==> src/rtl/sensor_pkg.sv <==
// Shared types and defaults for the sensor front-end: debounce FSM states and
// the default debounce window.
package sensor_pkg;

    localparam int DEFAULT_DEBOUNCE_CYCLES = 1000000;

    typedef enum logic [1:0] {
        STABLE_INACT,
        WAIT_ACT,
        STABLE_ACT,
        WAIT_INACT
    } deb_state_t;

endpackage

==> src/rtl/sensor_debounce.sv <==
// One sensor channel: 2-FF synchroniser for an active-low pin, 4-state debounce
// FSM with hold counter, and a rising-edge flag aligned with the debounced level.
module sensor_debounce
    import sensor_pkg::*;
#(
    parameter int DEBOUNCE_CYCLES = DEFAULT_DEBOUNCE_CYCLES
) (
    input  logic clk,
    input  logic reset_n,
    input  logic raw_n,
    output logic level,
    output logic rise
);

    localparam int CNT_W = $clog2(DEBOUNCE_CYCLES + 1);
    localparam logic [CNT_W-1:0] CNT_MAX = CNT_W'(DEBOUNCE_CYCLES - 1);

    logic [1:0]       sync_q;
    logic             s;
    deb_state_t       state_q;
    logic [CNT_W-1:0] cnt_q;
    logic             level_q;
    logic             rise_q;

    // Sync flops come out of reset at 1 so an idle (high) pin never looks active.
    always_ff @(posedge clk or negedge reset_n) begin
        if (!reset_n) begin
            sync_q <= 2'b11;
        end else begin
            sync_q <= {sync_q[0], raw_n};
        end
    end

    assign s = sync_q[1];

    // NOTE: sequential state uses non-blocking assignments only, so every flop
    // samples pre-edge values regardless of statement order.
    always_ff @(posedge clk or negedge reset_n) begin
        if (!reset_n) begin
            state_q <= STABLE_INACT;
            cnt_q   <= '0;
            level_q <= 1'b0;
            rise_q  <= 1'b0;
        end else begin
            rise_q <= 1'b0;
            case (state_q)
                STABLE_INACT: begin
                    if (!s) begin
                        state_q <= WAIT_ACT;
                        cnt_q   <= CNT_W'(1);
                    end else begin
                        cnt_q   <= '0;
                    end
                end
                WAIT_ACT: begin
                    if (s) begin
                        state_q <= STABLE_INACT;
                        cnt_q   <= '0;
                    end else if (cnt_q == CNT_MAX) begin
                        state_q <= STABLE_ACT;
                        cnt_q   <= '0;
                        level_q <= 1'b1;
                        rise_q  <= 1'b1;
                    end else begin
                        cnt_q   <= cnt_q + CNT_W'(1);
                    end
                end
                STABLE_ACT: begin
                    if (s) begin
                        state_q <= WAIT_INACT;
                        cnt_q   <= CNT_W'(1);
                    end else begin
                        cnt_q   <= '0;
                    end
                end
                WAIT_INACT: begin
                    if (!s) begin
                        state_q <= STABLE_ACT;
                        cnt_q   <= '0;
                    end else if (cnt_q == CNT_MAX) begin
                        state_q <= STABLE_INACT;
                        cnt_q   <= '0;
                        level_q <= 1'b0;
                    end else begin
                        cnt_q   <= cnt_q + CNT_W'(1);
                    end
                end
                default: begin
                    state_q <= STABLE_INACT;
                    cnt_q   <= '0;
                    level_q <= 1'b0;
                end
            endcase
        end
    end

    assign level = level_q;
    assign rise  = rise_q;

endmodule

==> src/rtl/sensor_conditioner.sv <==
// Sensor front-end top: three debounced channels (IR, gas, flame) with registered
// outputs. Define SENSOR_ALARM_LATCH_EN to latch gas/fire alarms until alarm_clr.
module sensor_conditioner
    import sensor_pkg::*;
#(
    parameter int DEBOUNCE_CYCLES = DEFAULT_DEBOUNCE_CYCLES
) (
    input  logic clk,
    input  logic reset_n,
    input  logic ir_raw,
    input  logic gas_raw,
    input  logic fire_raw,
    input  logic alarm_clr,
    output logic obj_present,
    output logic obj_pulse,
    output logic gas_alarm,
    output logic fire_alarm,
    output logic any_alarm
);

    logic ir_level,  ir_rise;
    logic gas_level, gas_rise;
    logic fire_level, fire_rise;

    logic obj_present_q, obj_pulse_q;
    logic gas_alarm_q, gas_alarm_d;
    logic fire_alarm_q, fire_alarm_d;
    logic any_alarm_q;

    sensor_debounce #(.DEBOUNCE_CYCLES(DEBOUNCE_CYCLES)) u_ir (
        .clk(clk), .reset_n(reset_n), .raw_n(ir_raw), .level(ir_level), .rise(ir_rise)
    );
    sensor_debounce #(.DEBOUNCE_CYCLES(DEBOUNCE_CYCLES)) u_gas (
        .clk(clk), .reset_n(reset_n), .raw_n(gas_raw), .level(gas_level), .rise(gas_rise)
    );
    sensor_debounce #(.DEBOUNCE_CYCLES(DEBOUNCE_CYCLES)) u_fire (
        .clk(clk), .reset_n(reset_n), .raw_n(fire_raw), .level(fire_level), .rise(fire_rise)
    );

`ifdef SENSOR_ALARM_LATCH_EN
    // Set on the debounced rise; clear only once the level has dropped. Set wins.
    always_comb begin
        gas_alarm_d  = gas_rise  | (gas_alarm_q  & ~(alarm_clr & ~gas_level));
        fire_alarm_d = fire_rise | (fire_alarm_q & ~(alarm_clr & ~fire_level));
    end
`else
    logic unused_default;
    assign unused_default = ^{alarm_clr, gas_rise, fire_rise};

    always_comb begin
        gas_alarm_d  = gas_level;
        fire_alarm_d = fire_level;
    end
`endif

    // any_alarm is built from the next-state alarms so it lines up with them.
    always_ff @(posedge clk or negedge reset_n) begin
        if (!reset_n) begin
            obj_present_q <= 1'b0;
            obj_pulse_q   <= 1'b0;
            gas_alarm_q   <= 1'b0;
            fire_alarm_q  <= 1'b0;
            any_alarm_q   <= 1'b0;
        end else begin
            obj_present_q <= ir_level;
            obj_pulse_q   <= ir_rise;
            gas_alarm_q   <= gas_alarm_d;
            fire_alarm_q  <= fire_alarm_d;
            any_alarm_q   <= gas_alarm_d | fire_alarm_d;
        end
    end

    assign obj_present = obj_present_q;
    assign obj_pulse   = obj_pulse_q;
    assign gas_alarm   = gas_alarm_q;
    assign fire_alarm  = fire_alarm_q;
    assign any_alarm   = any_alarm_q;

endmodule

==> config.mk <==
export PLATFORM = ihp-sg13g2
export DESIGN_NAME = sensor_conditioner
export DESIGN_NICKNAME = d
export VERILOG_FILES = /design/src/rtl/sensor_pkg.sv /design/src/rtl/sensor_debounce.sv /design/src/rtl/sensor_conditioner.sv
export SDC_FILE = /design/constraint.sdc
export NUM_CORES = 1
export LEC_CHECK = 0
export ABC_CLOCK_PERIOD_IN_PS = 1400
export BUFFER_PORTS_ARGS = -buffer_cell sg13g2_buf_2
export CAP_MARGIN = 30
export CORE_MARGIN = 20
export CORE_UTILIZATION = 29
export CTS_CLUSTER_SIZE = 5
export DETAILED_ROUTE_END_ITERATION = 16
export REMOVE_ABC_BUFFERS = 1
export SYNTH_ARGS = -nofsm -noshare
export SYNTH_HDL_FRONTEND = slang
export SYNTH_HIERARCHICAL = 1
export SYNTH_SLANG_ARGS = --single-unit
==> constraint.sdc <==
create_clock -name clk -period 1.4 [get_ports clk]
set_input_delay 0.28 -clock clk [delete_from_list [all_inputs] [get_ports clk]]
set_output_delay 0.28 -clock clk [all_outputs]
set_load 0.1 [all_outputs]
======== Word level (Yosys, flattened, before mapping) ========
Cells that the tools add are included.
word-level totals
  bits in registers ....................... 81
  latch bits .............................. 0
  bits in writable memories ............... 0
  ROM bits ................................ 0
  input port bits ......................... 6
  word-level logic and storage cells ...... 127
  memories ................................ 0
cells by class
  $add $sub $neg .......................... 3
  multiply operators ...................... 0
  divide/modulo/power cells ............... 0
  order comparisons ....................... 0
  equality and inequality tests ........... 36
  shift operators ......................... 0
  muxes and demuxes ....................... 57
  bitwise logic cells ..................... 1
  reduce and logical (&&, ||, !) cells .... 12
operators with widths
  kind                                                    count
  one-hot mux 20 bit (4 select lines)                     3
  2-to-1 mux 20 bit                                       9
  adder 20 x 1 -> 20 bit (second input constant)          3
  equality test 20 bit (second input constant)            3
  2-to-1 mux 2 bit                                        18
  inequality test 2 x 1 -> 1 bit (second input constant)  12
  one-hot mux 2 bit (4 select lines)                      3
  2-to-1 mux 1 bit                                        21
  AND reduction 5 bit                                     3
  equality test 2 bit (second input constant)             6
  inequality test 2 bit (second input constant)           6
  AND reduction 4 bit                                     3
  inequality test 3 x 1 -> 1 bit (second input constant)  3
  inequality test 3 bit (second input constant)           3
  equality test 2 x 1 -> 1 bit (second input constant)    3
  zero test 2 bit                                         3
  one-hot mux 1 bit (2 select lines)                      3
  nonzero test 2 bit                                      3
  bitwise OR 1 bit                                        1

======== Logic depth before layout (Yosys ltp) ========
Gate-level depths: netlist (run 1).
  depth in word-level cells ............... 4
  depth in mapped cells ................... 5

======== Cells and area by module ========
The synthesis (run 1) kept the hierarchy.
modules (own cells, without submodules)
  module              instances  cells each  area an instance (µm²)  seq. area each (µm²)
  sensor_debounce     3          115         2155.5                  1273.7
  sensor_conditioner  1          6           254.0                   244.9

======== Least setup slack after synthesis (run 1) ========
Ideal clock, no wire load.
  path type ............................... register to register
  start point ............................. register u_fire.cnt_q[0]
  end point ............................... register u_fire.cnt_q[18]
  arrival ................................. 1.083 ns
  path slack .............................. 0.194 ns
  cell stages (with the launch flop) ...... 6
  buffers on the path ..................... 0
  cell sequence ........................... dfrbpq_1 nand4_1 nor4_2 nand4_1 xor2_1 nor2_1
between the ends
  word-level cells in the longest chain between the ends .. 4
  elaborated cells on any way between the ends .. 6
  classes of those cells .................. add/sub: 1; eq/ne: 1; mux: 4
ends and longest elaborated chain
  what                                                            line                                          RTL
  start: declaration                                              sensor_debounce.sv:21                         logic [CNT_W-1:0] cnt_q;
  start signal: assignment                                        sensor_debounce.sv:65                         cnt_q <= cnt_q + CNT_W'(1);
  start signal: assignment                                        sensor_debounce.sv:85                         cnt_q <= cnt_q + CNT_W'(1);
  adder 20 x 1 -> 20 bit or equality test 20 bit (tied branches)  --
  2-to-1 mux 20 bit *                                             sensor_debounce.sv:59, sensor_debounce.sv:80
  2-to-1 mux 20 bit (on tied branches)                            sensor_debounce.sv:77, sensor_debounce.sv:56
  one-hot mux 20 bit (4 select lines) *                           sensor_debounce.sv:46                         case (state_q)
Every way passes the cells marked *; elsewhere a longest branch is shown, timed or not.
A chain may end at the register's enable or synchronous reset.

======== Worst setup path in the final report (run 1) ========
  start point ............................. register u_ir.cnt_q[0]
  end point ............................... register u_ir.cnt_q[13]
between the ends
  word-level cells in the longest chain between the ends .. 4
  elaborated cells on any way between the ends .. 6
  classes of those cells .................. add/sub: 1; eq/ne: 1; mux: 4
ends and longest elaborated chain
  what                                                            line
  start: declaration                                              sensor_debounce.sv:21
  start signal: assignment                                        sensor_debounce.sv:65
  start signal: assignment                                        sensor_debounce.sv:85
  adder 20 x 1 -> 20 bit or equality test 20 bit (tied branches)  --
  2-to-1 mux 20 bit *                                             sensor_debounce.sv:59, sensor_debounce.sv:80
  2-to-1 mux 20 bit (on tied branches)                            sensor_debounce.sv:77, sensor_debounce.sv:56
  one-hot mux 20 bit (4 select lines) *                           sensor_debounce.sv:46
Marks and branches as above.

==> summary.md, run 1 <==
| Metric | Value |
|---|---|
| Area of the die | 36300 um^2 |
| Avg Inst Size Synth | around 19 um^2 |
| Static leakage | 0.943 uW |
| Clock tree from TritonCTS | built |
| Layout cell share with drive strength beyond 1 | 9.42% |
| Tapcell count | 0 |
| Worst voltage drop across the vdd grid | 0.0134 V |
| Clock period minus final worst setup slack | 1.29 ns |
| Maximum number of pins on one net before global-route repair | 17 |
| Pins over their slew limit | 0 |
| Tightest Hold Check Type | input pin to register |
| Initial standard-cell utilization of the core | 29.6% |
| Final core utilization | 34.9% |
| Global-route usage over all layers | 3.49% |
| DR DRC count | 0 |
| Final Hold Fails | 0 |
| Area overhead of the layout relative to synthesis | 17.6% |
| Top cell family by delay on the critical path | simple AND/OR/NAND/NOR gates |
| Detailed-router iteration count before antenna repair | 4 |
| Tightest Pin Transition | 0.317 ns |
| Boundary Pins | 11 |
| Routed Antenna Nets | 0 |
| Dpl hpwl | 6310 um |
| Number of standard cells after synthesis | 343 |
| Total power per unit cell area | between 700 and 800 nW/um^2 |
| Core Region | 22100 um^2 |
| Buffers from clock root to sink, at most | 2 |
| Number of diodes | 0 |
| First-pass GRT wire length | 14800 um |
| Critical Path Max Stage Delay | 0.31 ns |
| Die boundary width | 190 um |
| Layout Cell Area excl Fill | between 7000 and 8000 um^2 |
| Routed via count | 2403 |
| Startpoint types | register |
| Iteration-0 DRC Markers | 100 |
| Maximum level of the CTS H-tree | 4 |
| Area taken by multi-input logic gates | 2490 um^2 |
| Vias/cell | around 5.8 |
| Routed wire length | 8720 um |
| Pins over their fanout limit | 1 |
| Reg-to-reg setup timing slack | 0.11 ns |
| Placed Area | between 6000 and 7000 um^2 |
| Row count | 39 |
| Clk root buf | sg13g2_buf_8 |
| Cell with the largest stage delay on the worst path | sg13g2_nor4_1 |
| Die outline height | 190 um |
| Grt ovf | 0 |
| Setup TNS after final layout | 0 ns |
| Violations in the final reports | fanout limit |
| Number of buffer and inverter stages on the critical path | 1 |
| Warnings from Yosys | 6 |
| Kind of capture point of the worst setup path | register |
| Final number of setup-violating endpoints | 0 |
| Setup repair after global routing missed its margin | false |
| Clock transition at the register clock pins on the worst setup and hold paths after CTS | 0.03 ns |
| Max Cap Viol | 0 |
| Highest-count cells in the layout ignoring fill and taps | sg13g2_dfrbpq_1, sg13g2_nor2_1, sg13g2_xor2_1 |
| Status | finished, violations left |
| Clock latency of the later-clocked register in the worst-skew pair | ~0.29 ns |
| Area used by sequential logic in the layout | 3970 um^2 |
| Commonest non-fill, non-tap cell in the layout | sg13g2_dfrbpq_1 |
| Maximum clock frequency | 0.778 GHz |
| Critical path fanouts, max | 5 |
| Final period utilization | 91.9% |
| Setup clock skew after layout | 0.00987 ns |
| Worst endpoint data arrival time | between 1 and 1.5 ns |
| Total power after layout | approximately 5700 uW |
| Syn Std Cell Area | 6560 um^2 |
| Worst max-slew margin expressed relative to the limit | 87.4% |
| Required time worst endpoint | around 1.6 ns |
| Clock buffer count from CTS | 17 |
| Number of antenna violations at the first check in global routing | 0 |
| Setup CP Type | register to register |
| Final net count | 407 |
| Cells along the critical path | nand4_1 > buf_1 > nor4_1 > nand3_1 > xor2_1 > nor2_1 |
| Input/output buffers | 9 |
| Global placer's final weighted congestion | roughly 0.46 |
| Routed length per instance | between 20 and 25 um |
| Fill count | between 1000 and 1500 |
| Via count of the first global-routing pass | 2596 |
| TritonCTS sink count | 81 |
[worst reg2reg max path, delay by kind of cell, from the launching register on]
family / cells / stage delay [ns]
flops: 1 / 0.24
xor+xnor: 1 / 0.12
simple gates: 4 / 0.64
buf+inv: 1 / 0.16
[layout make-up]
cell class,count,area share (%)
inverters,18,1.27
flip-flops and latches,81,51.4
multi-input cells,241,32.2
clock inverters,15,1.06
clock buffers,17,9.70
repair buffers,42,4.37
[routing by layer]
layer / track usage [%] / wire [um] / share of wire [%]
Metal2: 9.08 / 5190 / 60
Metal3: 5.32 / 3470 / 40
Metal4: 0 / 61 / 0.70
Metal5: 0 / 0 / 0
[metrics by stage]
step	worst slack (ns)	hold WS, ns	cells
2_1_floorplan	0.193	0.184	340
3_3_place_gp	0.139	0.187	379
3_5_place_dp	0.0554	0.185	379
4_1_cts	0.0411	0.0824	411
5_1_grt	0.0275	0.0720	414
6_report	0.114	0.0939	414
[sequential cells by signal, summed over array words and instances, names as in the netlist, 2 cells and up]
name / cells
u_fire/state_q: 2
u_ir/cnt_q: 20
u_gas/cnt_q: 20
u_gas/state_q: 2
u_gas/sync_q: 2
u_ir/sync_q: 2
u_ir/state_q: 2
u_fire/sync_q: 2
u_fire/cnt_q: 20
[path summary, 6_finish.rpt]
| kind | startpoint | cells after the start | endpoint |
|---|---|---|---|
| max in group asynchronous | reset_n | 3 | u_ir/cnt_q[4] |
| min in group asynchronous | reset_n | 1 | u_fire/state_q[0] |
| max | u_ir/cnt_q[0] | 6 | u_ir/cnt_q[13] |
| min reg2reg | u_fire/sync_q[0] | 0 | u_fire/sync_q[1] |
| min | ir_raw | 2 | u_ir/sync_q[0] |
| max reg2reg | u_ir/cnt_q[0] | 6 | u_ir/cnt_q[13] |
[power breakdown]
group	switching [uW]	internal, uW	total [uW]
Combinational	55.4	24.2	79.7
Clock	740	1740	2480
Sequential	13.6	3150	3160
Total	809	4910	5720
[what timing repair did]
action | in CTS | in global routing
setup buffers | 0 | 3
hold buffers | 0 | 0
setup endpoints to repair | 0 | 10
gates resized for setup | 0 | 1
Power figures use the tool's default switching activity.
==> inputs of run 2 (changes only) <==
- CORE_UTILIZATION: 29 -> 60
- PLACE_DENSITY: unset -> 0.81
==> summary.md, run 2 (synthesis results as in run 1) <==
| Metric | Value |
|---|---|
| Status | finished, violations left |
| Violations in the final reports | fanout limit |
| Share of total power in the clock network | between 30% and 40% |
| RR Endpoint | u_fire/cnt_q[18] |
| Internal power | 4060 uW |
| Area used by sequential logic in the layout | 3970 um^2 |
| Maximum clock frequency | 0.751 GHz |
| Commonest non-fill, non-tap cell in the layout | sg13g2_dfrbpq_1 |
| Largest registers in the final layout | u_fire/cnt_q: 20 flops, u_gas/cnt_q: 20 flops, u_ir/cnt_q: 20 flops |
| Final number of setup-violating endpoints | 0 |
| Setup repair after global routing missed its margin | true |
| Setup CP Type | register to register |
| Required time worst endpoint | around 1.6 ns |
| Startpoint types | register |
| Area overhead of the layout relative to synthesis | 11.5% |
| Area taken by multi-input logic gates | 2480 um^2 |
| Start point of the critical path | u_fire/cnt_q[2] |
| Metal2 WL | 5200 um |
| Critical path fanouts, max | 6 |
| Number of diodes | 0 |
| Worst endpoint data arrival time | 1.54 ns |
| DP Cell Count | 377 |
| Reg-to-reg setup timing slack | 0.07 ns |
| Clock tree from TritonCTS | built |
| Area of the die | 20900 um^2 |
| Boundary Pins | 11 |
| Dpl hpwl | 6410 um |
| Pins over their slew limit | 0 |
| Maximum level of the CTS H-tree | 4 |
| Clock latency of the later-clocked register in the worst-skew pair | 0.34 ns |
| Routed length per instance | around 22 um |
| Number of standard cells in the final layout excluding fillers | about 400 |
| Detailed-router iteration count before antenna repair | 4 |
| Setup clock skew after layout | around 0.0076 ns |
| Metal4 wire length | 212 um |
| Global-route usage over all layers | 6.16% |
| Via count of the first global-routing pass | 2538 |
| Core Region | 10200 um^2 |
| Power spent charging and discharging nets | around 680 uW |
| Tightest Hold Check Type | input pin to register |
| Detailed-routed wire length on Metal3 | 3560 um |
| Static leakage | 0.223 uW |
| Final Hold Fails | 0 |
| Routed via count | about 2500 |
| Capture point of the critical path | u_fire/cnt_q[18] |
| Maximum number of pins on one net before global-route repair | 17 |
| TritonCTS sink count | a little over 80 |
| Buffers from clock root to sink, at most | 2 |
| Clock transition at the register clock pins on the worst setup and hold paths after CTS | roughly 0.03 ns |
| Max Cap Viol | 0 |
| Tapcell count | 0 |
| Worst max-slew margin expressed relative to the limit | 86.2% |
| Switching share of power | 14.4% |
| Routed Antenna Nets | 0 |
| Total power per unit cell area | 648 nW/um^2 |
| Reg-to-reg critical path startpoint | u_fire/cnt_q[2] |
| Fill count | 450 |
| Clock period minus final worst setup slack | ~1.3 ns |
| Final core utilization | 71.5% |
| Proportion of power drawn by combinational gates | under 10% |
| First-pass GRT wire length | around 15000 um |
| Global placer's final weighted congestion | 0.486 |
| # resized after CTS | 0 |
| Clk root buf | sg13g2_buf_4 |
| Beginning of the worst hold path | ir_raw |
| Iteration-0 DRC Markers | 167 |
| Input/output buffers | 9 |
| Setup TNS after final layout | 0 ns |
| Pins over their fanout limit | 1 |
| Number of antenna violations at the first check in global routing | 0 |
| Final net count | 403 |
| Initial standard-cell utilization of the core | 64.1% |
| Highest-count cells in the layout ignoring fill and taps | sg13g2_dfrbpq_1, sg13g2_nor2_1, sg13g2_xor2_1 |
| DR DRC count | 0 |
| Tightest Pin Transition | 0.345 ns |
| Die outline height | between 100 and 150 um |
| Grt ovf | 0 |
| Worst voltage drop across the vdd grid | 0.00730 V |
| Die boundary width | 145 um |
| Routed wire length | 8980 um |
| Kind of capture point of the worst setup path | register |
| Power share of the sequential group | 66.5% |
| Vias/cell | 6.05 |
| Final period utilization | 95.2% |
| Clock buffer count from CTS | 17 |
| Layout cell share with drive strength beyond 1 | 9.51% |
| Fin Hold WS | 0.0489 ns |
| Worst reg2reg path depth | 6 |
| Row count | 26 |
[run 2: cell count changes in the layout (fill, tap and decap cells not counted), sizes merged]
cell	previous run	this run
buf	59	55
[run 2: cell type report]
type | instances | share of cell area (%)
sequential | 81 | 54.2
multi-input combinational | 241 | 33.8
clock buffer | 17 | 5.35
timing repair buffer | 38 | 4.16
inverter | 18 | 1.34
clock inverter | 15 | 1.12
[run 2: timing repair]
action,in CTS,in global routing
endpoints found under the hold margin,0,0
hold buffers,0,0
setup buffers,0,1
setup endpoints to repair,0,6
[run 2: layer usage]
metal | GRT usage (%) | part of all wire [%] | up-vias
Metal1 | - | - | 1323
Metal2 | 16.4 | 58 | 1110
Metal3 | 8.96 | 40 | 45
Metal4 | 0.240 | 2.4 | 2
Metal5 | 0 | 0.011 | -
[run 2: metrics by stage]
step / total power [uW] / cell area, um^2 / worst slack, ns
after global placement: 3260 / 6840 / 0.164
after CTS: 4770 / 7310 / 0.0237
after floorplan: 3210 / 6540 / 0.193
after global routing: 4870 / 7320 / -0.0214
final: 4740 / 7320 / 0.0678
after detailed placement: 3270 / 6840 / 0.0919
[run 2: worst min path at each step]
stage	cells past startpoint	end
2_1_floorplan	0	obj_pulse
3_3_place_gp	0	obj_pulse
3_5_place_dp	0	obj_pulse
4_1_cts	2	u_ir/sync_q[0]
5_1_grt	2	u_ir/sync_q[0]
6_report	2	u_ir/sync_q[0]
[run 2: worst max-delay path, cell delays in order (launching register included)]
cell	delay (ns)
sg13g2_dfrbpq_1	0.22
sg13g2_nand4_1	0.13
sg13g2_buf_1	0.15
sg13g2_nor4_2	0.27
sg13g2_nand4_1	0.23
sg13g2_xor2_1	0.14
sg13g2_nor2_1	0.06
[run 2: power groups by stage]
stage | registers, uW | clock network, uW | logic (uW)
floorplan | 3190 | 0 | 26.0
detailed placement | 3190 | 0 | 81.0
finish | 3150 | 1510 | 80.7
global placement | 3180 | 0 | 78.9
global route | 3150 | 1630 | 89.6
CTS | 3150 | 1530 | 82.3
==> inputs of run 3 (changes only) <==
- ABC_CLOCK_PERIOD_IN_PS: 1400 -> 1200
- CORE_MARGIN: 20 -> unset
- CORE_UTILIZATION: 60 -> 54
- PLACE_DENSITY: 0.81 -> 0.77
- clock period: 1.4 -> 1.2 ns (I/O delays scaled with it)
==> summary.md, run 3 (synthesis results as in run 1) <==
| Metric | Value |
|---|---|
| Worst voltage drop across the vdd grid | 0.0111 V |
| Metal4 wire length | 180 um |
| Number of diodes | 0 |
| Dpl hpwl | 6410 um |
| Kind of capture point of the worst setup path | register |
| Area of the die | around 21000 um^2 |
| Input/output buffers | 9 |
| Final period utilization | 101% |
| Metal2 WL | 5220 um |
| Max Cap Viol | 0 |
| Maximum number of pins on one net before global-route repair | 17 |
| Status | finished, violations left |
| Layout cell share with drive strength beyond 1 | 12.1% |
| First-pass GRT wire length | 15100 um |
| Maximum level of the CTS H-tree | 4 |
| DR DRC count | 0 |
| Routed length per instance | 20.0 um |
| Static leakage | 0.282 uW |
| Tapcell count | 0 |
| Tightest Pin Transition | 0.243 ns |
| Setup clock skew after layout | 0.00310 ns |
| Detailed-router iteration count before antenna repair | 4 |
| Largest registers in the final layout | u_fire/cnt_q: 20 flops, u_gas/cnt_q: 20 flops, u_ir/cnt_q: 20 flops |
| Global placer's final weighted congestion | 0.464 |
| Placed Area | ~7000 um^2 |
| Layout Cell Area excl Fill | 7800 um^2 |
| Final net count | around 450 |
| Routed wire length | 9110 um |
| Setup TNS after final layout | -0.0129 ns |
| Routed via count | 2579 |
| Commonest non-fill, non-tap cell in the layout | sg13g2_dfrbpq_1 |
| Clock transition at the register clock pins on the worst setup and hold paths after CTS | 0.03 ns |
| Worst endpoint data arrival time | 1.41 ns |
| Setup repair after global routing missed its margin | true |
| Clock latency of the later-clocked register in the worst-skew pair | 0.33 ns |
| Area overhead of the layout relative to synthesis | 18.8% |
| Boundary Pins | 11 |
| Clock tree from TritonCTS | built |
| Iteration-0 DRC Markers | 186 |
| Routed Antenna Nets | 0 |
| Startpoint types | register |
| Clock period minus final worst setup slack | 1.21 ns |
| Fin Hold WS | 0.181 ns |
| Pins over their fanout limit | 1 |
| Reg-to-reg critical path startpoint | u_gas/cnt_q[0] |
| Violations in the final reports | fanout limit, setup timing |
| Worst max-slew margin expressed relative to the limit | 90.3% |
| Via count of the first global-routing pass | 2685 |
| Highest-count cells in the layout ignoring fill and taps | sg13g2_dfrbpq_1, sg13g2_nor2_1, sg13g2_buf_1 |
| Maximum clock frequency | 0.828 GHz |
| Detailed-routed wire length on Metal3 | 3720 um |
| Clk root buf | sg13g2_buf_4 |
| Tightest Hold Check Type | input pin to asynchronous set/reset pin |
| Buffers from clock root to sink, at most | 2 |
| Die boundary width | 145 um |
| Worst reg2reg path depth | 7 |
| Row count | 28 |
| Highest Signal Layer | Metal4 |
| Number of antenna violations at the first check in global routing | 0 |
| Final worst-path setup slack | -0.00716 ns |
| Pins over their slew limit | 0 |
| Initial standard-cell utilization of the core | 56.4% |
| Global-route usage over all layers | 6.14% |
| Core Region | 11600 um^2 |
| Final Hold Fails | 0 |
| Vias/cell | 5.66 |
| Final number of setup-violating endpoints | 2 |
| Fill count | ~540 |
| Reg-to-reg setup timing slack | -0.007 ns |
| Total power per unit cell area | 708 nW/um^2 |
| Setup CP Type | register to register |
| TritonCTS sink count | 81 |
| RR Endpoint | u_gas/cnt_q[18] |
| Clock buffer count from CTS | 17 |
| Post-placement worst setup slack | -0.0442 ns |
| Required time worst endpoint | 1.40 ns |
| Die outline height | ~150 um |
| Grt ovf | 0 |
| Critical path fanouts, max | 5 |
## run 3: how the worst max path moves through the flow
stage	startpoint	endpoint	slack [ns]
detailed placement	u_gas/cnt_q[3]	u_gas/cnt_q[15]	-0.04
floorplan	u_ir/cnt_q[0]	u_ir/cnt_q[18]	-0.007
CTS	u_gas/cnt_q[3]	u_gas/cnt_q[15]	-0.01
global route	u_gas/cnt_q[0]	u_gas/cnt_q[17]	-0.1
finish	u_gas/cnt_q[0]	u_gas/cnt_q[18]	-0.007
global placement	u_fire/cnt_q[3]	u_fire/cnt_q[15]	0.03
## run 3: critical path, stage by stage, from the launching register on
cell,delay (ns)
sg13g2_dfrbpq_1,0.19
sg13g2_nand4_1,0.14
sg13g2_buf_2,0.13
sg13g2_nor4_2,0.20
sg13g2_buf_2,0.14
sg13g2_nand4_1,0.11
sg13g2_xor2_1,0.12
sg13g2_nor2_1,0.06
## run 3: timing repair
action	CTS	global route
pin swaps	7	26
setup endpoints to repair	10	35
gates cloned	0	0
gates resized for setup	0	10
hold endpoints to repair	0	3
setup buffers	6	19
hold buffers	0	3
## run 3: layout make-up
cell class / instances / area, um^2 / share of cell area (%)
clock buffers: 17 / 392 / 5.02
repair buffers: 84 / 749 / 9.61
multi-input cells: 241 / 2510 / 32.2
inverters: 18 / 98.0 / 1.26
clock inverters: 15 / 81.6 / 1.05
flip-flops and latches: 81 / 3970 / 50.9
## run 3: layer usage
layer	vias up	global-route usage [%]
Metal1	1422	-
Metal2	1126	16.6
Metal3	31	8.92
Metal4	0	0
Metal5	-	0
## run 3: power by group
group	internal (uW)	switching, uW	total [uW]
Combinational	43.6	73.5	117
Clock	1040	689	1730
Sequential	3670	9.82	3680
## run 3: metrics by stage
step                power (uW)  util (%)  cells
finish                    5520      67.0    456
global route              5690      67.0    456
CTS                       5560      64.9    435
detailed placement        3820      60.4    397
global placement          3820      60.4    397
floorplan                 3750         -    340
